## src/rtl/display_readback_monitor.sv

```systemverilog
// display_readback_monitor
//   Receive-side check of the truco scoreboard display. Samples the six
//   active-low seven-segment buses and waits for each word to settle before
//   trusting it. It then decodes the word back to binary scores and reports
//   every committed change as a classified event on a valid/ready interface.
//
// Ports
//   clk, rst             system clock, synchronous active-high reset
//   seg_a_dez/und        team A tens/units segments (active-low, bit6..0 = g..a)
//   seg_b_dez/und        team B tens/units segments
//   seg_tento_a/b        tento digits, same encoding
//   score_a/b, tento_a/b committed decoded values
//   snapshot_valid       a word has been committed since reset
//   evt_valid/ready/code event stream
//                        (0 INIT, 1 PT_A, 2 PT_B, 3 CLEAR, 4 TENTO, 5 JUMP, 6 RANGE)
//   pattern_err          settled word holds an undecodable digit
//   range_err            last commit was out of range
//   evt_overrun          sticky, an event was dropped while one was pending
//
// Build option
//   BLANK_ZERO_EN: a blank tens digit (1111111) decodes as 0 (leading-zero
//   suppression). Blank is invalid on every other digit in every build.
module display_readback_monitor #(
  parameter int STABLE_CYCLES = 4,
  parameter int MAX_SCORE     = 12
) (
  input  logic       clk,
  input  logic       rst,
  input  logic [6:0] seg_a_dez,
  input  logic [6:0] seg_a_und,
  input  logic [6:0] seg_b_dez,
  input  logic [6:0] seg_b_und,
  input  logic [6:0] seg_tento_a,
  input  logic [6:0] seg_tento_b,
  output logic [6:0] score_a,
  output logic [6:0] score_b,
  output logic [1:0] tento_a,
  output logic [1:0] tento_b,
  output logic       snapshot_valid,
  output logic       evt_valid,
  input  logic       evt_ready,
  output logic [2:0] evt_code,
  output logic       pattern_err,
  output logic       range_err,
  output logic       evt_overrun
);

`ifdef BLANK_ZERO_EN
  localparam logic BLANK_DEZ = 1'b1;
`else
  localparam logic BLANK_DEZ = 1'b0;
`endif

  localparam logic [3:0] CNT_MAX = 4'(STABLE_CYCLES);

  // returns {valid, value}
  function automatic logic [4:0] seg_decode(input logic [6:0] s, input logic blank_ok);
    case (s)
      7'b1000000: return {1'b1, 4'd0};
      7'b1111001: return {1'b1, 4'd1};
      7'b0100100: return {1'b1, 4'd2};
      7'b0110000: return {1'b1, 4'd3};
      7'b0011001: return {1'b1, 4'd4};
      7'b0010010: return {1'b1, 4'd5};
      7'b0000010: return {1'b1, 4'd6};
      7'b1111000: return {1'b1, 4'd7};
      7'b0000000: return {1'b1, 4'd8};
      7'b0010000: return {1'b1, 4'd9};
      7'b1111111: return {blank_ok, 4'd0};
      default:    return 5'd0;
    endcase
  endfunction

  logic [41:0] word_in;
  logic [41:0] sample_q, cand_q, comm_q;
  logic [3:0]  cnt_q;
  logic        have_commit_q;

  logic [4:0]  d_ad, d_au, d_bd, d_bu, d_ta, d_tb;
  logic [6:0]  new_a, new_b;
  logic        all_valid, settled, commit, range_hit;
  logic [2:0]  code_nxt;

  assign word_in = {seg_a_dez, seg_a_und, seg_b_dez, seg_b_und, seg_tento_a, seg_tento_b};

  always_comb begin
    d_ad = seg_decode(cand_q[41:35], BLANK_DEZ);
    d_au = seg_decode(cand_q[34:28], 1'b0);
    d_bd = seg_decode(cand_q[27:21], BLANK_DEZ);
    d_bu = seg_decode(cand_q[20:14], 1'b0);
    d_ta = seg_decode(cand_q[13:7],  1'b0);
    d_tb = seg_decode(cand_q[6:0],   1'b0);
    all_valid = d_ad[4] & d_au[4] & d_bd[4] & d_bu[4] & d_ta[4] & d_tb[4];
    new_a = 7'(d_ad[3:0]) * 7'd10 + 7'(d_au[3:0]);
    new_b = 7'(d_bd[3:0]) * 7'd10 + 7'(d_bu[3:0]);
    // The first word after reset must commit even if it equals the (cleared)
    // committed register contents.
    settled   = (cnt_q == CNT_MAX) && ((cand_q != comm_q) || !have_commit_q);
    commit    = settled && all_valid;
    range_hit = (new_a > 7'(MAX_SCORE)) || (new_b > 7'(MAX_SCORE)) ||
                (d_ta[3:0] > 4'd3) || (d_tb[3:0] > 4'd3);

    code_nxt = 3'd5;
    if (range_hit)
      code_nxt = 3'd6;
    else if (!have_commit_q)
      code_nxt = 3'd0;
    else if (new_a == 7'd0 && new_b == 7'd0 && (score_a != 7'd0 || score_b != 7'd0))
      code_nxt = 3'd3;
    else if (new_a == score_a + 7'd1 && new_b == score_b)
      code_nxt = 3'd1;
    else if (new_b == score_b + 7'd1 && new_a == score_a)
      code_nxt = 3'd2;
    // Tento patterns map one-to-one onto values, so comparing the raw segment
    // bits is exact and also catches changes hidden by the 2-bit outputs.
    else if (new_a == score_a && new_b == score_b && cand_q[13:0] != comm_q[13:0])
      code_nxt = 3'd4;
  end

  always_ff @(posedge clk) begin
    if (rst) begin
      sample_q       <= '0;
      cand_q         <= '0;
      comm_q         <= '0;
      cnt_q          <= '0;
      have_commit_q  <= 1'b0;
      score_a        <= '0;
      score_b        <= '0;
      tento_a        <= '0;
      tento_b        <= '0;
      snapshot_valid <= 1'b0;
      evt_valid      <= 1'b0;
      evt_code       <= '0;
      pattern_err    <= 1'b0;
      range_err      <= 1'b0;
      evt_overrun    <= 1'b0;
    end else begin
      sample_q <= word_in;

      if (settled && !all_valid)
        pattern_err <= 1'b1;

      if (sample_q != cand_q) begin
        cand_q      <= sample_q;
        cnt_q       <= 4'd1;
        pattern_err <= 1'b0;
      end else if (cnt_q != CNT_MAX) begin
        cnt_q <= cnt_q + 4'd1;
      end

      if (commit) begin
        comm_q         <= cand_q;
        have_commit_q  <= 1'b1;
        score_a        <= new_a;
        score_b        <= new_b;
        tento_a        <= d_ta[1:0];
        tento_b        <= d_tb[1:0];
        snapshot_valid <= 1'b1;
        pattern_err    <= 1'b0;
        range_err      <= range_hit;
        if (!evt_valid || evt_ready) begin
          evt_valid <= 1'b1;
          evt_code  <= code_nxt;
        end else begin
          evt_overrun <= 1'b1;
        end
      end else if (evt_valid && evt_ready) begin
        evt_valid <= 1'b0;
      end
    end
  end

endmodule

```

## config.mk

```make
export PLATFORM = asap7
export DESIGN_NAME = display_readback_monitor
export DESIGN_NICKNAME = d
export VERILOG_FILES = /design/src/rtl/display_readback_monitor.sv
export SDC_FILE = /design/constraint.sdc
export NUM_CORES = 1
export LEC_CHECK = 0
export BUFFER_PORTS_ARGS = -buffer_cell BUFx2_ASAP7_75t_R
export CAP_MARGIN = 20
export CELL_PAD_IN_SITES_DETAIL_PLACEMENT = 1
export CELL_PAD_IN_SITES_GLOBAL_PLACEMENT = 1
export CORE_UTILIZATION = 40
export CORNER = TC
export DETAILED_ROUTE_END_ITERATION = 10
export HOLD_SLACK_MARGIN = 15.0
export PLACE_DENSITY_LB_ADDON = 0.1
export REMOVE_ABC_BUFFERS = 1
export SETUP_SLACK_MARGIN = 30.0
export SLEW_MARGIN = 20
export SYNTH_ARGS = -nofsm -noshare
export SYNTH_HDL_FRONTEND = slang
export SYNTH_SLANG_ARGS = --single-unit
```

## constraint.sdc

```tcl
# times in ps, capacitances in fF
create_clock -name clk -period 760 [get_ports clk]
set_input_delay 228 -clock clk [delete_from_list [all_inputs] [get_ports clk]]
set_output_delay 228 -clock clk [all_outputs]
set_load 0.5 [all_outputs]
```

## asap7_excerpts/config.mk

```make
# From asap7/config.mk (excerpt)
# The design's config.mk overrides what is set with ?=.
export DONT_USE_CELLS          = *x1p*_ASAP7* *xp*_ASAP7*
export DONT_USE_CELLS          += SDF* ICG*
export MIN_ROUTING_LAYER       ?= M2
export MIN_CLK_ROUTING_LAYER   ?= M4
export MAX_ROUTING_LAYER       ?= M7
```

## asap7_excerpts/tech.lef

```lef
# From asap7/lef/asap7_tech_1x_201209.lef (excerpt)
LAYER M1
  TYPE ROUTING ;
  DIRECTION VERTICAL ;
  PITCH 0.036 ;
  WIDTH 0.018 ;
END M1
LAYER M2
  TYPE ROUTING ;
  DIRECTION HORIZONTAL ;
  WIDTH 0.018 ;
  PITCH 0.045 0.036 ;
END M2
LAYER M3
  TYPE ROUTING ;
  DIRECTION VERTICAL ;
  PITCH 0.036 ;
  WIDTH 0.018 ;
END M3
LAYER M4
  TYPE ROUTING ;
  DIRECTION HORIZONTAL ;
  PITCH 0.048 ;
  WIDTH 0.024 ;
END M4
LAYER M5
  TYPE ROUTING ;
  DIRECTION VERTICAL ;
  PITCH 0.048 ;
  WIDTH 0.024 ;
END M5
LAYER M6
  TYPE ROUTING ;
  DIRECTION HORIZONTAL ;
  PITCH 0.064 ;
  WIDTH 0.032 ;
END M6
LAYER M7
  TYPE ROUTING ;
  DIRECTION VERTICAL ;
  PITCH 0.064 ;
  WIDTH 0.032 ;
  TYPE ROUTING ;
  DIRECTION VERTICAL ;
END M7
# From asap7/lef/asap7sc7p5t_28_R_1x_220121a.lef (excerpt)
SITE asap7sc7p5t
  CLASS CORE ;
  SIZE 0.054 BY 0.270 ;
END asap7sc7p5t
```

## asap7_excerpts/setRC.tcl

```tcl
# From asap7/setRC.tcl (excerpt)
# kohm/um and fF/um, for estimates until the routed wires are extracted.
set_layer_rc -layer M2 -resistance 4.62311E-02 -capacitance 1.84542E-01
set_layer_rc -layer M3 -resistance 3.63251E-02 -capacitance 1.53955E-01
set_layer_rc -layer M4 -resistance 2.03083E-02 -capacitance 1.89434E-01
set_layer_rc -layer M5 -resistance 1.93005E-02 -capacitance 1.71593E-01
set_layer_rc -layer M6 -resistance 1.18619E-02 -capacitance 1.76146E-01
set_layer_rc -layer M7 -resistance 1.25311E-02 -capacitance 1.47030E-01
set_wire_rc -signal -resistance 3.23151E-02 -capacitance 1.73323E-01
set_wire_rc -clock -resistance 5.13971E-02 -capacitance 1.44549E-01
```

## asap7_excerpts/cells.lib

```liberty
/* Parts of the Liberty data used for synthesis and timing (excerpt, values as in the source). It
   holds, for a selection of cell families, the type with the most instances after synthesis (run
   1). It also covers part of the worst setup path after layout (run 1). Some of that path's arcs
   have their delay table, in full. Where several tables fit an arc's edges, the slowest sets its
   delay; tables that set no delay on this path are left out. Units and nominal conditions, the same
   in each file, are given once. Other cells, attributes and tables are omitted. */
/* asap7/lib/NLDM/asap7sc7p5t_INVBUF_RVT_TT_nldm_220122.lib.gz */
library (asap7sc7p5t_INVBUF_RVT_TT_nldm_211120) {
  delay_model : table_lookup;
  capacitive_load_unit (1,ff);
  leakage_power_unit : "1pW";
  time_unit : "1ps";
  voltage_unit : "1V";
  nom_temperature : 25;
  nom_voltage : 0.7;
  operating_conditions (PVT_0P7V_25C) {
    process : 1;
    temperature : 25;
    voltage : 0.7;
  }
  cell (BUFx2_ASAP7_75t_R) {
    area : 0.0729;
    leakage_power () {
      value : 136.426;
    }
    pin (Y) {
      direction : output;
      function : "A";
    }
    pin (A) {
      direction : input;
      capacitance : 0.534279;
      rise_capacitance : 0.534279;
      fall_capacitance : 0.53423;
    }
  }
  cell (INVx1_ASAP7_75t_R) {
    area : 0.04374;
    leakage_power () {
      value : 51.1588;
    }
    pin (Y) {
      direction : output;
      function : "!A";
    }
    pin (A) {
      direction : input;
      capacitance : 0.619928;
      rise_capacitance : 0.619928;
      fall_capacitance : 0.619647;
    }
  }
}
/* asap7/lib/NLDM/asap7sc7p5t_OA_RVT_TT_nldm_211120.lib.gz */
library (asap7sc7p5t_OA_RVT_TT_nldm_211120) {
  lu_table_template (delay_template_7x7_x1) {
    variable_1 : input_net_transition;
    variable_2 : total_output_net_capacitance;
  }
  cell (OA211x2_ASAP7_75t_R) {
    area : 0.11664;
    leakage_power () {
      value : 158.446;
    }
    pin (Y) {
      direction : output;
      function : "(A1 * B * C) + (A2 * B * C)";
      timing () {
        related_pin : "C";
        timing_sense : positive_unate;
        timing_type : combinational;
        when : "(A1 * A2 * B)";
        cell_fall (delay_template_7x7_x1) {
          index_1 ("5, 10, 20, 40, 80, 160, 320");
          index_2 ("1.44, 2.88, 5.76, 11.52, 23.04, 46.08, 92.16");
          values ( \
            "37.0058, 41.0607, 47.5157, 58.1901, 77.7215, 115.512, 190.652", \
            "38.6479, 42.7264, 49.1665, 59.8445, 79.4002, 117.215, 192.336", \
            "42.104, 46.1781, 52.5883, 63.3702, 82.926, 120.724, 195.861", \
            "49.774, 53.8421, 60.2916, 71.0875, 90.6308, 128.458, 203.58", \
            "64.0913, 68.2256, 74.6866, 85.4773, 104.973, 142.811, 217.838", \
            "86.499, 91.0953, 98.195, 109.334, 129.061, 166.855, 241.953", \
            "118.42, 123.889, 131.769, 143.737, 163.894, 201.632, 276.585" \
          );
        }
      }
    }
    pin (A1) {
      direction : input;
      capacitance : 0.488092;
      rise_capacitance : 0.483123;
      fall_capacitance : 0.488092;
    }
    pin (A2) {
      direction : input;
      capacitance : 0.516908;
      rise_capacitance : 0.516651;
      fall_capacitance : 0.516908;
    }
    pin (B) {
      direction : input;
      capacitance : 0.393812;
      rise_capacitance : 0.393812;
      fall_capacitance : 0.387549;
    }
    pin (C) {
      direction : input;
      capacitance : 0.404454;
      rise_capacitance : 0.404454;
      fall_capacitance : 0.395856;
    }
  }
}
/* asap7/lib/NLDM/asap7sc7p5t_SEQ_RVT_TT_nldm_220123.lib */
library (asap7sc7p5t_SEQ_RVT_TT_nldm_220123) {
  cell (DFFHQNx1_ASAP7_75t_R) {
    area : 0.2916;
    leakage_power () {
      value : 229.737;
    }
    pin (QN) {
      direction : output;
      function : "IQN";
    }
    pin (CLK) {
      direction : input;
      capacitance : 0.474736;
      rise_capacitance : 0.474467;
      fall_capacitance : 0.474736;
    }
    pin (D) {
      direction : input;
      capacitance : 0.558822;
      rise_capacitance : 0.558822;
      fall_capacitance : 0.555706;
    }
    ff (IQN,IQNN) {
      clocked_on : "CLK";
      next_state : "!D";
    }
  }
}
/* asap7/lib/NLDM/asap7sc7p5t_SIMPLE_RVT_TT_nldm_211120.lib.gz */
library (asap7sc7p5t_SIMPLE_RVT_TT_nldm_211120) {
  lu_table_template (delay_template_7x7_x1) {
    variable_1 : input_net_transition;
    variable_2 : total_output_net_capacitance;
  }
  cell (OR4x1_ASAP7_75t_R) {
    area : 0.10206;
    pin (Y) {
      direction : output;
      function : "(A) + (B) + (C) + (D)";
      timing () {
        related_pin : "D";
        timing_sense : positive_unate;
        timing_type : combinational;
        cell_fall (delay_template_7x7_x1) {
          index_1 ("5, 10, 20, 40, 80, 160, 320");
          index_2 ("0.72, 1.44, 2.88, 5.76, 11.52, 23.04, 46.08");
          values ( \
            "36.674, 40.7448, 47.3437, 58.3922, 78.1093, 115.792, 190.54", \
            "37.6846, 41.7428, 48.3407, 59.393, 79.099, 116.809, 191.546", \
            "39.549, 43.6281, 50.2253, 61.2706, 80.98, 118.685, 193.412", \
            "42.9612, 47.0284, 53.5922, 64.6341, 84.3385, 122.039, 196.768", \
            "47.8582, 52.0525, 58.8766, 70.0989, 89.9795, 127.712, 202.461", \
            "54.7942, 59.236, 66.3184, 77.8726, 98.0583, 136.125, 210.858", \
            "65.7483, 70.5089, 78.165, 90.1969, 110.737, 148.931, 224.166" \
          );
        }
      }
    }
    pin (A) {
      direction : input;
      capacitance : 0.596175;
      rise_capacitance : 0.596175;
      fall_capacitance : 0.592498;
    }
    pin (B) {
      direction : input;
      capacitance : 0.551855;
      rise_capacitance : 0.541074;
      fall_capacitance : 0.551855;
    }
    pin (C) {
      direction : input;
      capacitance : 0.547777;
      rise_capacitance : 0.537029;
      fall_capacitance : 0.547777;
    }
    pin (D) {
      direction : input;
      capacitance : 0.567232;
      rise_capacitance : 0.554792;
      fall_capacitance : 0.567232;
    }
  }
  cell (XOR2x2_ASAP7_75t_R) {
    area : 0.16038;
    leakage_power () {
      value : 239.295;
    }
    pin (Y) {
      direction : output;
      function : "(A * !B) + (!A * B)";
    }
    pin (A) {
      direction : input;
      capacitance : 0.920837;
      rise_capacitance : 0.839147;
      fall_capacitance : 0.920837;
    }
    pin (B) {
      direction : input;
      capacitance : 0.972031;
      rise_capacitance : 0.972031;
      fall_capacitance : 0.964337;
    }
  }
}
```

### Word level (Yosys, flattened, before mapping)

Index checks and enable logic that the tools add are counted.

* register bits after elaboration: 156
* latch bits: 0
* RAM bits: 0
* memory bits (read-only): 0
* input bits: 45
* output and inout bits: 26
* memories kept: 0

* add/subtract/negate cells: 5
* $mul: 2
* divide/modulo/power cells: 0
* magnitude comparators: 4
* equal/unequal tests: 64
* shift operators: 0
* muxes and demuxes: 17
* bitwise gates (word level): 6
* reduce and logical (&&, ||, !) cells: 36

Operators with widths (count)
* case mux 5 bit (10 select lines): 6
* equality test 7 x 5 -> 1 bit, second input constant: 18
* equality test 7 bit, second input constant: 18
* equality test 7 x 6 -> 1 bit, second input constant: 12
* inequality test 42 bit: 2
* zero test 7 bit: 8
* equality test 7 x 2 -> 1 bit, second input constant: 6
* equality test 7 bit: 4
* two-way mux 3 bit: 5
* adder 7 x 1 -> 7 bit, second input constant: 2
* adder 7 x 4 -> 7 bit: 2
* > comparator 7 x 4 -> 1 bit, second input constant: 2
* inequality test 14 bit: 1
* nonzero test 7 bit: 2
* multiplier 4 x 3 -> 6 bit, second input constant: 2
* logical AND 1 bit: 10
* > comparator 4 x 2 -> 1 bit, second input constant: 2
* logical OR 1 bit: 6
* two-way mux 1 bit: 6
* AND reduction 2 bit: 3
* AND 1 bit: 5
* adder 4 x 1 -> 4 bit, second input constant: 1
* equality test 4 x 3 -> 1 bit, second input constant: 1
* inequality test 4 x 3 -> 1 bit, second input constant: 1
* 6 further kinds: 9

### Depth between registers and ports, before layout

Gate-level depths: netlist (run 1).

* depth in word-level cells: 13
* depth in mapped cells: 19
* mapped depth without buffers: 18

### Worst setup path after synthesis (run 1)

No wires, ideal clock.

* path kind: register to register
* start: register cand_q[30]
* end: register evt_code[0]
* setup time: 20.8 ps
* arrival: 529.0 ps
* slack: 210.2 ps
* stages on the path, launching flop included: 17
* period minus slack after synthesis: 549.8 ps
* cells stage by stage: DFFHQNx1 BUFx2 XNOR2x2 OR5x1 AND3x1 OR2x2 FAx1 FAx1 BUFx2 AND2x2 OA211x2 AO221x1 OR4x1 AND4x1 AND2x2 AO33x2 AOI211x1

* cells in the longest elaborated chain, start to end: 12
* elaborated cells on any way between the ends: 41
* those cells by class: add/sub (1); order compare (1); eq/ne (12); mux (7); bitwise (5); reduce/logical (15)

RTL lines
* start, declared: line 75 `logic [41:0] sample_q, cand_q, comm_q;`
* start signal, assigned: line 144 `cand_q <= sample_q;`
* equality test 7 x 5 -> 1 bit, or another cell as far along: line 58 `case (s)`
* case mux 5 bit (10 select lines): line 58
* adder 7 x 4 -> 7 bit: line 94 `new_a = 7'(d_ad[3:0]) * 7'd10 + 7'(d_au[3:0]);`
* equality test 7 bit: line 112, 116
* logical AND 1 bit (2 in a row): line 116 `else if (new_a == score_a && new_b == score_b && cand_q[13:0] != comm_q[13:0])`
* two-way mux 1 bit: line 116
* two-way mux 3 bit: line 112 `else if (new_b == score_b + 7'd1 && new_a == score_a)`
* two-way mux 3 bit: line 110 `else if (new_a == score_a + 7'd1 && new_b == score_b)`
* two-way mux 3 bit: line 108 `else if (new_a == 7'd0 && new_b == 7'd0 && (score_a != 7'd0 || score_b != 7'd0))`
* two-way mux 3 bit: line 106 `else if (!have_commit_q)`
* two-way mux 3 bit: line 104 `if (range_hit)`
* end signal, assigned: line 163 `evt_code <= code_nxt;`
* end, declared: line 42 `output logic [2:0] evt_code,`

Parallel ways exist; a longest one is shown, timed or not.
A chain may end at the register's enable or synchronous reset.

### Worst setup path in the final report (run 1)

* start: register cand_q[39]
* end: register evt_code[0]

* cells in the longest elaborated chain, start to end: 13
* elaborated cells on any way between the ends: 42
* those cells by class: add/sub (1); mul (1); order compare (1); eq/ne (12); mux (7); bitwise (5); reduce/logical (15)

RTL lines (line)
* equality test 7 x 5 -> 1 bit, or another cell as far along: 58
* case mux 5 bit (10 select lines): 58
* multiplier 4 x 3 -> 6 bit: 94
* adder 7 x 4 -> 7 bit: 94
* equality test 7 bit: 112, 116
* logical AND 1 bit (2 in a row): 116
* two-way mux 1 bit: 116
* two-way mux 3 bit: 112
* two-way mux 3 bit: 110
* two-way mux 3 bit: 108
* two-way mux 3 bit: 106
* two-way mux 3 bit: 104

Parallel ways exist; a longest one is shown, timed or not.

### Use of the excerpt's cells after synthesis (run 1)

Cells by type
* DFFHQNx1: count 156, area 45.490 um2
* INVx1: count 108, area 4.724 um2
* OA211x2: count 79, area 9.215 um2
* XOR2x2: count 64, area 10.264 um2
* BUFx2: count 62, area 4.520 um2
* OR4x1: count 30, area 3.062 um2
* types not in the excerpt (33): count 454, area 48.143 um2
* all cells: count 953, area 125.417 um2

### Cell delays on the worst setup path of the routed design (run 1)

With extracted wires. A load is pins plus wire; the timer also models wire resistance, so a delay can differ from the table's value at that load.

* path kind: register to register
* clock arrival at the launching flip-flop: 86.1 ps

Arcs
* DFFHQNx1: timing arc CLK -> QN, edges rise -> fall, input wire delay 0.0 ps, input transition 16.6 ps, fanout 11, output load 9.40 fF, arc delay 87.8 ps
* INVx1: timing arc A -> Y, edges fall -> rise, input wire delay 1.1 ps, input transition 80.6 ps, fanout 5, output load 3.10 fF, arc delay 39.9 ps
* AND5x1: timing arc C -> Y, edges rise -> rise, input wire delay 0.4 ps, input transition 47.3 ps, fanout 6, output load 4.86 fF, arc delay 62.8 ps
* OR2x2: timing arc A -> Y, edges rise -> rise, input wire delay 0.7 ps, input transition 53.4 ps, fanout 4, output load 3.34 fF, arc delay 36.9 ps
* NOR2x1: timing arc B -> Y, edges rise -> fall, input wire delay 0.2 ps, input transition 20.2 ps, fanout 5, output load 4.06 fF, arc delay 23.6 ps
* XNOR2x2: timing arc B -> Y, edges fall -> rise, input wire delay 0.3 ps, input transition 36.8 ps, fanout 1, output load 1.61 fF, arc delay 37.2 ps
* FAx1: timing arc CI -> CON, edges rise -> fall, input wire delay 0.1 ps, input transition 13.8 ps, fanout 8, output load 6.67 fF, arc delay 51.1 ps
* FAx1: timing arc CON -> SN, edges fall -> rise, input wire delay 0.0 ps, input transition 99.1 ps, fanout 2, output load 1.91 fF, arc delay 43.7 ps
* INVx1: timing arc A -> Y, edges rise -> fall, input wire delay 0.2 ps, input transition 67.0 ps, fanout 3, output load 1.92 fF, arc delay 24.6 ps
* OA211x2: timing arc C -> Y, edges fall -> fall, input wire delay 0.1 ps, input transition 28.8 ps, fanout 1, output load 0.58 fF, arc delay 43.1 ps
* OR5x1: timing arc E -> Y, edges fall -> fall, input wire delay 0.0 ps, input transition 16.1 ps, fanout 1, output load 0.67 fF, arc delay 47.3 ps
* OR4x1: timing arc D -> Y, edges fall -> fall, input wire delay 0.0 ps, input transition 15.4 ps, fanout 3, output load 2.82 fF, arc delay 48.8 ps
* OR2x2: timing arc B -> Y, edges fall -> fall, input wire delay 0.4 ps, input transition 29.3 ps, fanout 2, output load 1.15 fF, arc delay 29.4 ps
* OA21x2: timing arc A2 -> Y, edges fall -> fall, input wire delay 0.1 ps, input transition 11.6 ps, fanout 1, output load 0.93 fF, arc delay 24.4 ps
* AOI211x1: timing arc B -> Y, edges fall -> rise, input wire delay 0.1 ps, input transition 10.2 ps, fanout 1, output load 0.63 fF, arc delay 13.7 ps

* arrival: 704.2 ps
* data required time: 827.5 ps
* slack: 123.4 ps

==> key figures, run 1 <==
Run status
  – Run status: finished, final reports clean

Critical path
  – Data arrival time of the critical path: roughly 700 ps
  – Endpoint of the worst-slack reg-to-reg timing path: evt_code[0]
  – Start-to-end type of the worst setup path: reg -> reg
  – Worst r2r path cells: 13
  – CP Data Required Time: ~830 ps
  – Critical Path Fanout Max: 11
  – Flop-to-flop setup slack: approximately 120 ps
  – Critical Path Start Type: flip-flop
  – Type of element capturing the critical path: flip-flop
  – Source of the worst register-to-register timing path: cand_q[39]

Power
  – Clock network power share: between 40% and 50%
  – Total power density per cell area: roughly 4400 mW/mm^2
  – P_sw: roughly 0.15 mW
  – Sw Share: between 20% and 30%
  – Pleak: around 130 nW
  – Relative contribution of combinational cells to total power: 12.0%
  – Worst vdd ir: approximately 0.0016 V
  – Int Pwr: around 0.45 mW
  – Power share of the sequential group: 43.3%

Synthesis
  – Unique masters post-synth: 39
  – Main flop type after synthesis: DFFHQNx1_ASAP7_75t_R
  – Post-synthesis area per instance: 0.132 sq um
  – Most used standard cell by instance count after synthesis: DFFHQNx1_ASAP7_75t_R
  – Most common library cells after synthesis: 156 x DFFHQNx1_ASAP7_75t_R, 108 x INVx1_ASAP7_75t_R, 79 x OA211x2_ASAP7_75t_R
  – Async set or reset register ratio after synthesis: 0%
  – Number of storage elements in the synthesis netlist: between 150 and 200
  – Share of the yosys chip area belonging to registers: ~36%
  – Cell accounting for the most synthesized area: DFFHQNx1_ASAP7_75t_R
  – Post-Syn Area: about 130 sq um
  – Instance count of the mapped netlist: around 950
  – Biggest area contributors in the synthesized netlist: DFFHQNx1_ASAP7_75t_R 36%, XOR2x2_ASAP7_75t_R 8.2%, OA211x2_ASAP7_75t_R 7.3%
  – Proportion of netlist area held by the largest area contributor: 36.3%
  – Count of yosys warnings during synthesis: 1

STA
  – Count of final hold-check violations: 0
  – Worst slew margin: between 20% and 30%
  – Setup-violating endpoint count in the final report: 0
  – Final critical-path required period: around 640 ps
  – Hold_ws: a little over 50 ps
  – Worst clock skew on the final layout: about 7.0 ps
  – Slew at the pin closest to its max-slew limit: approximately 230 ps
  – Count of final max-slew check failures: 0
  – Unrepaired setup endpoints after global routing: no
  – FMAX: between 1500 and 2000 MHz
  – Post-route clock period utilization: 83.8%
  – Setup TNS: 0 ps

Clock network
  – CTS Buffer Depth: 2
  – Clock transition at the registers of the reported paths: between 15 and 20 ps
  – Post-CTS Hold Buffers: 0
  – Skew-Pair Late Insertion Delay: approximately 90 ps
  – Number of gates resized after cts: 0
  – Cell at the root of the clock tree: BUFx4_ASAP7_75t_R
  – Clock tree from TritonCTS: done
  – H-Tree Depth: 4
  – Postcts setup bufs: 0
  – Clock Sinks: ~160
  – Inserted Clock Buffers: 17

GRT
  – Total routing usage reported by global routing: under 10%
  – Pin count of the biggest net entering global routing: between 60 and 70
  – Overall overflow remaining after global route: 0
  – Vias in the first global route: ~7.9k
  – First-pass GRT wire length: around 4200 um

Floorplanning
  – Die ar.: a little under 400 sq um
  – Die W: 19.7 um
  – Y dimension of the die: just under 20 um
  – Number of rows in the core area: 65
  – Effective utilization at floorplan: between 40 and 50%
  – Count of pins on the block boundary: 71
  – Core area: 310 sq um

Detailed routing
  – Total Routed Length: ~2800 um
  – Total vias in the final route: approximately 8.4k
  – Post-DR vias/cell: 7.45
  – ANT nets after route: 0
  – DRC: 0
  – Average wire length per cell after detail routing: between 2 and 2.5 um
  – Drt first-iter violations: ~230
  – Initial DRT Pass Iterations: 3

Worst hold path
  – Worst min path class: reg -> reg
  – Worst hold path endpoint: cand_q[9]
  – Hold Path Origin: sample_q[9]
  – Hold Path Stages: 1

Cells and area
  – Final design instance area without fill: about 140 sq um
  – Filler cell count in the final layout: between 1.5k and 2k
  – Number of nets in the layout: 1030
  – Diode insertion count for antenna repair: 0
  – Layout overhead on the synthesized area: 8.68%
  – Final Non-Filler Cells: 1124
  – Fraction of final layout cells with drive strength greater than 1: 39.3%

Run
  – Max cap viols: 0

Placed design
  – Placed standard-cell area: approximately 130 sq um
  – Placer congestion estimate: roughly 0.56
  – Sum of net half-perimeters after detailed placement: 2110 um
  – Port-buffer cells: 70
  – DP Cell Count: approximately 1.1k
sequential cells by signal (all words and copies together) (netlist names), 2 cells and up:
signal,flops
cnt_q,4
tento_b,2
evt_code,3
tento_a,2
cand_q,42
score_b,7
sample_q,42
comm_q,42
score_a,7
cells by family (layout without fill, tap and decap cells):
group | after synthesis | count (layout) | share of synthesized area [%]
compound gates | 184 | 184 | 18.0
xor+xnor | 84 | 84 | 10.7
fa+ha+maj | 4 | 4 | 0.651
buf+inv | 174 | 215 | 7.79
flops | 156 | 156 | 36.3
simple gates | 351 | 351 | 26.6
power groups by stage:
stage	sequential, mW	clock [mW]	combinational [mW]
global placement	0.267	0	0.0724
floorplan	0.265	0	0.0582
global route	0.259	0.278	0.0755
CTS	0.259	0.271	0.0726
finish	0.259	0.267	0.0719
detailed placement	0.267	0	0.0724
worst max-delay path by stage:
| stage | endpoint | depth (start not counted) | slack, ps | start |
|---|---|---|---|---|
| 2_1_floorplan | evt_code[0] | 13 | 182 | cand_q[41] |
| 3_3_place_gp | evt_code[0] | 13 | 137 | cand_q[36] |
| 3_5_place_dp | evt_code[0] | 13 | 132 | cand_q[39] |
| 4_1_cts | evt_code[0] | 13 | 124 | cand_q[39] |
| 5_1_grt | evt_code[0] | 13 | 102 | cand_q[39] |
| 6_report | evt_code[0] | 13 | 123 | cand_q[39] |
area by class of cell:
type / count / area (sq um) / area share (%)
clock buffers: 24 / 5.70 / 4.18
clock inverters: 8 / 0.714 / 0.524
inverters: 108 / 4.74 / 3.48
multi-input cells: 623 / 70.2 / 51.5
flip-flops and latches: 156 / 45.5 / 33.4
well taps: 130 / 3.79 / 2.78
repair buffers: 75 / 5.72 / 4.19
worst max-delay path, cell delays in order, from the launching register on:
cell and delay (ps):
DFFHQNx1_ASAP7_75t_R 88, INVx1_ASAP7_75t_R 40, AND5x1_ASAP7_75t_R 63, OR2x2_ASAP7_75t_R 37, NOR2x1_ASAP7_75t_R 24, XNOR2x2_ASAP7_75t_R 37, FAx1_ASAP7_75t_R 95, INVx1_ASAP7_75t_R 25
OA211x2_ASAP7_75t_R 43, OR5x1_ASAP7_75t_R 47, OR4x1_ASAP7_75t_R 49, OR2x2_ASAP7_75t_R 29, OA21x2_ASAP7_75t_R 24, AOI211x1_ASAP7_75t_R 14
routing by layer:
layer  GRT usage [%]  wire (um)  vias up
M1                 -          -     3335
M2              21.0       1250     4696
M3              17.6       1340      300
M4              2.19        146       45
M5              2.14         52        0
M6                 0          0        0
M7                 0          0        -
placed cells by master (no fill, tap or decap), types with 3 or more instances in the layout:
cell type	Yosys	layout
OR3x1_ASAP7_75t_R	14	14
XOR2x2_ASAP7_75t_R	64	64
AND3x1_ASAP7_75t_R	31	31
AOI21x1_ASAP7_75t_R	11	11
DFFHQNx1_ASAP7_75t_R	156	156
AO211x2_ASAP7_75t_R	5	5
AND2x2_ASAP7_75t_R	61	61
XNOR2x2_ASAP7_75t_R	20	20
OR4x1_ASAP7_75t_R	30	30
INVx6_ASAP7_75t_R	0	3
INVx3_ASAP7_75t_R	0	5
OR5x1_ASAP7_75t_R	15	15
BUFx24_ASAP7_75t_R	0	5
NAND3x1_ASAP7_75t_R	8	8
OA21x2_ASAP7_75t_R	18	18
AND5x1_ASAP7_75t_R	14	14
AO32x1_ASAP7_75t_R	3	3
OA211x2_ASAP7_75t_R	79	79
INVx1_ASAP7_75t_R	108	107
AO221x1_ASAP7_75t_R	13	13
AND4x1_ASAP7_75t_R	25	25
AO22x1_ASAP7_75t_R	15	15
BUFx2_ASAP7_75t_R	62	72
BUFx10_ASAP7_75t_R	0	16
OAI22x1_ASAP7_75t_R	5	5
AO21x1_ASAP7_75t_R	16	16
NAND2x1_ASAP7_75t_R	61	61
OR2x2_ASAP7_75t_R	29	29
OAI21x1_ASAP7_75t_R	11	11
NOR2x1_ASAP7_75t_R	59	59
FAx1_ASAP7_75t_R	4	4
BUFx6f_ASAP7_75t_R	3	3
stage by stage:
| stage | total power [mW] | worst slack, ps | utilization [%] |
|---|---|---|---|
| after floorplan | 0.323 | 182 | - |
| after global placement | 0.340 | 137 | 41.9 |
| after detailed placement | 0.340 | 132 | 41.9 |
| after CTS | 0.602 | 124 | 44.0 |
| after global routing | 0.612 | 102 | 44.0 |
| final | 0.598 | 123 | 44.0 |
(Power assumes the default switching activity.)
==> inputs of run 2 (changes only) <==
==> constraint.sdc (replaced) <==
# times in ps, capacitances in fF
create_clock -name clk -period 650 [get_ports clk]
set_input_delay 195 -clock clk [delete_from_list [all_inputs] [get_ports clk]]
set_output_delay 195 -clock clk [all_outputs]
set_load 0.5 [all_outputs]
==> run 2 against run 1 <==
Effect of this change:
- clock skew rose by 0.062 ps
- routed wire length decreased by 0.29%
- flip-flop and latch count did not move
- via count increased by 0.59%
- clock power is 7% lower
- power rose by 6.7%
- sequential power up 16%
- hold slack got worse by 1.2 ps
- maximum frequency grew 6.5%
- non-clock buffer count is 18 higher
- critical path type unchanged
- largest cell class unchanged
==> key figures, run 2 (synthesis results as in run 1) <==
Detailed routing
  – M4 wirelength from detailed routing: about 140 um
  – Drt first-iter violations: roughly 180
  – Total Routed Length: roughly 2800 um
  – Initial DRT Pass Iterations: 4
  – M3 WL post-DR: ~1300 um
  – Total vias in the final route: between 8k and 9k
  – DRC: 0
  – Length of routed wiring on M2: roughly 1300 um
  – Average wire length per cell after detail routing: around 2.4 um
  – ANT nets after route: 0
  – Post-DR vias/cell: approximately 7.4

GRT
  – First-pass GRT wire length: approximately 4200 um
  – Vias in the first global route: ~7.9k
  – Overall overflow remaining after global route: 0
  – Total routing usage reported by global routing: 8.74%
  – Pin count of the biggest net entering global routing: a little under 80

Critical path
  – Critical Path Fanout Max: 7
  – Start-to-end type of the worst setup path: reg -> reg
  – CP Data Required Time: about 720 ps
  – Origin of the worst setup path: cand_q[41]
  – Slowest library cell on the worst path: DFFHQNx1_ASAP7_75t_R
  – Number of buffers and inverters on the critical path: 2
  – Type of element capturing the critical path: flip-flop
  – Source of the worst register-to-register timing path: cand_q[41]
  – Sequence of cells on the critical path: BUFx3 > NOR2x1 > AND5x1 > OR2x2 > NOR2x1 > XNOR2x2 > FAx1 > INVx1 > OA211x2 > OR5x1 > OR4x1 > OR2x2 > OA21x2 > AOI211x1
  – Data arrival time of the critical path: ~660 ps
  – Dominant delay contributor by cell family on the critical path: simple AND/OR/NAND/NOR gates
  – Critical Path Start Type: flip-flop
  – Total stage count of the critical path: 14
  – Worst r2r path cells: 14
  – Delay of the slowest critical-path stage: about 73 ps

STA
  – Setup TNS: 0 ps
  – Count of final hold-check violations: 0
  – FMAX: 1670 MHz
  – Worst clock skew on the final layout: approximately 7 ps
  – Post-route clock period utilization: around 92%
  – Setup-violating endpoint count in the final report: 0
  – Crit path setup slack, layout: about 52 ps
  – Unrepaired setup endpoints after global routing: no
  – Hold_ws: 50.6 ps
  – Count of final max-slew check failures: 0
  – Slew at the pin closest to its max-slew limit: ~160 ps
  – Worst slew margin: 49.0%
  – Final critical-path required period: around 600 ps

Clock network
  – Post-CTS Hold Buffers: 0
  – Skew-Pair Late Insertion Delay: 87 ps
  – Clock Sinks: 156
  – Clock tree from TritonCTS: done
  – Cell at the root of the clock tree: BUFx4_ASAP7_75t_R
  – Number of gates resized after cts: 0
  – H-Tree Depth: 4
  – CTS Buffer Depth: 2
  – Inserted Clock Buffers: 17
  – Clock transition at the registers of the reported paths: approximately 17 ps

Cells and area
  – Layout overhead on the synthesized area: 9.28%
  – Diode insertion count for antenna repair: 0
  – Fraction of final layout cells with drive strength greater than 1: about two fifths
  – Area taken by flip-flops and latches: between 40 and 50 sq um
  – Number of nets in the layout: around 1.0k
  – Final design instance area without fill: 137 sq um
  – Most common library cell in the layout ignoring fill and taps: DFFHQNx1_ASAP7_75t_R
  – Most frequent cells in the layout: 156 x DFFHQNx1_ASAP7_75t_R, 107 x INVx1_ASAP7_75t_R, 79 x OA211x2_ASAP7_75t_R
  – Filler cell count in the final layout: slightly below 2k
  – Registers with the highest flip-flop counts: cand_q (42), comm_q (42), sample_q (42)
  – Multi-input combinational cell area: 70.2 sq um

Placed design
  – Port-buffer cells: 70
  – Placed standard-cell area: ~130 sq um
  – Post-placement setup slack: approximately 41 ps
  – Placer congestion estimate: roughly 0.55
  – Sum of net half-perimeters after detailed placement: approximately 2100 um

Power
  – Pleak: 126 nW
  – Design Power: about 0.64 mW
  – Worst vdd ir: 0.00152 V
  – Total power density per cell area: approximately 4700 mW/mm^2

Floorplanning
  – Y dimension of the die: ~20 um
  – Die W: 19.7 um
  – Effective utilization at floorplan: approximately 40%
  – Core area: approximately 310 sq um
  – Count of pins on the block boundary: slightly above 70
  – Die ar.: about 390 sq um
  – Number of rows in the core area: 65

Run
  – Max cap viols: 0

Worst hold path
  – Worst min path class: reg -> reg
  – Hold Path Stages: 1
  – Hold Path Origin: sample_q[2]

Run status
  – Run status: finished, final reports clean
==> run 2: changes by cell type in the layout (fill, tap and decap cells not counted), sizes merged <==
cell     previous run  this run
BUF                99       112
CKINVDC             0         3
INV               116       118
==> run 2: cell type report <==
| cell class | instances | area share (%) |
|---|---|---|
| multi-input combinational | 623 | 51.2 |
| sequential | 156 | 33.2 |
| timing repair buffer | 93 | 5.36 |
| inverter | 108 | 3.46 |
| tap | 130 | 2.77 |
| clock buffer | 19 | 2.63 |
| clock inverter | 13 | 1.40 |
==> run 2: per-layer routing <==
metal,vias to the layer above,global-route usage (%),share of wire (%)
M1,3371,-,-
M2,4689,21.3,46
M3,322,17.4,48
M4,43,2.01,5.2
M5,0,1.72,1.5
M6,0,0,0
M7,-,0,0
==> run 2: power by group <==
part / internal (mW) / total, mW / switching, mW
clock network: 0.125 / 0.249 / 0.124
logic: 0.0471 / 0.0887 / 0.0415
registers: 0.290 / 0.300 / 0.0109
==> run 2: repair_timing <==
action / in CTS / in global routing
setup endpoints to repair: 0 / 2
setup buffers: 0 / 3
hold endpoints to repair: 0 / 0
==> run 2: final timing paths <==
kind / end / slack [ps]
worst min-delay path: cand_q[2] / 51
worst max-delay path: evt_code[0] / 52
worst max register to register: evt_code[0] / 52
worst min register to register: cand_q[2] / 51
==> run 2: per-stage QoR <==
stage / std cells / util (%)
after global routing: 1142 / 44.2
after detailed placement: 1107 / 42.4
after CTS: 1139 / 44.1
after floorplan: 887 / -
final: 1142 / 44.2
after global placement: 1107 / 42.4
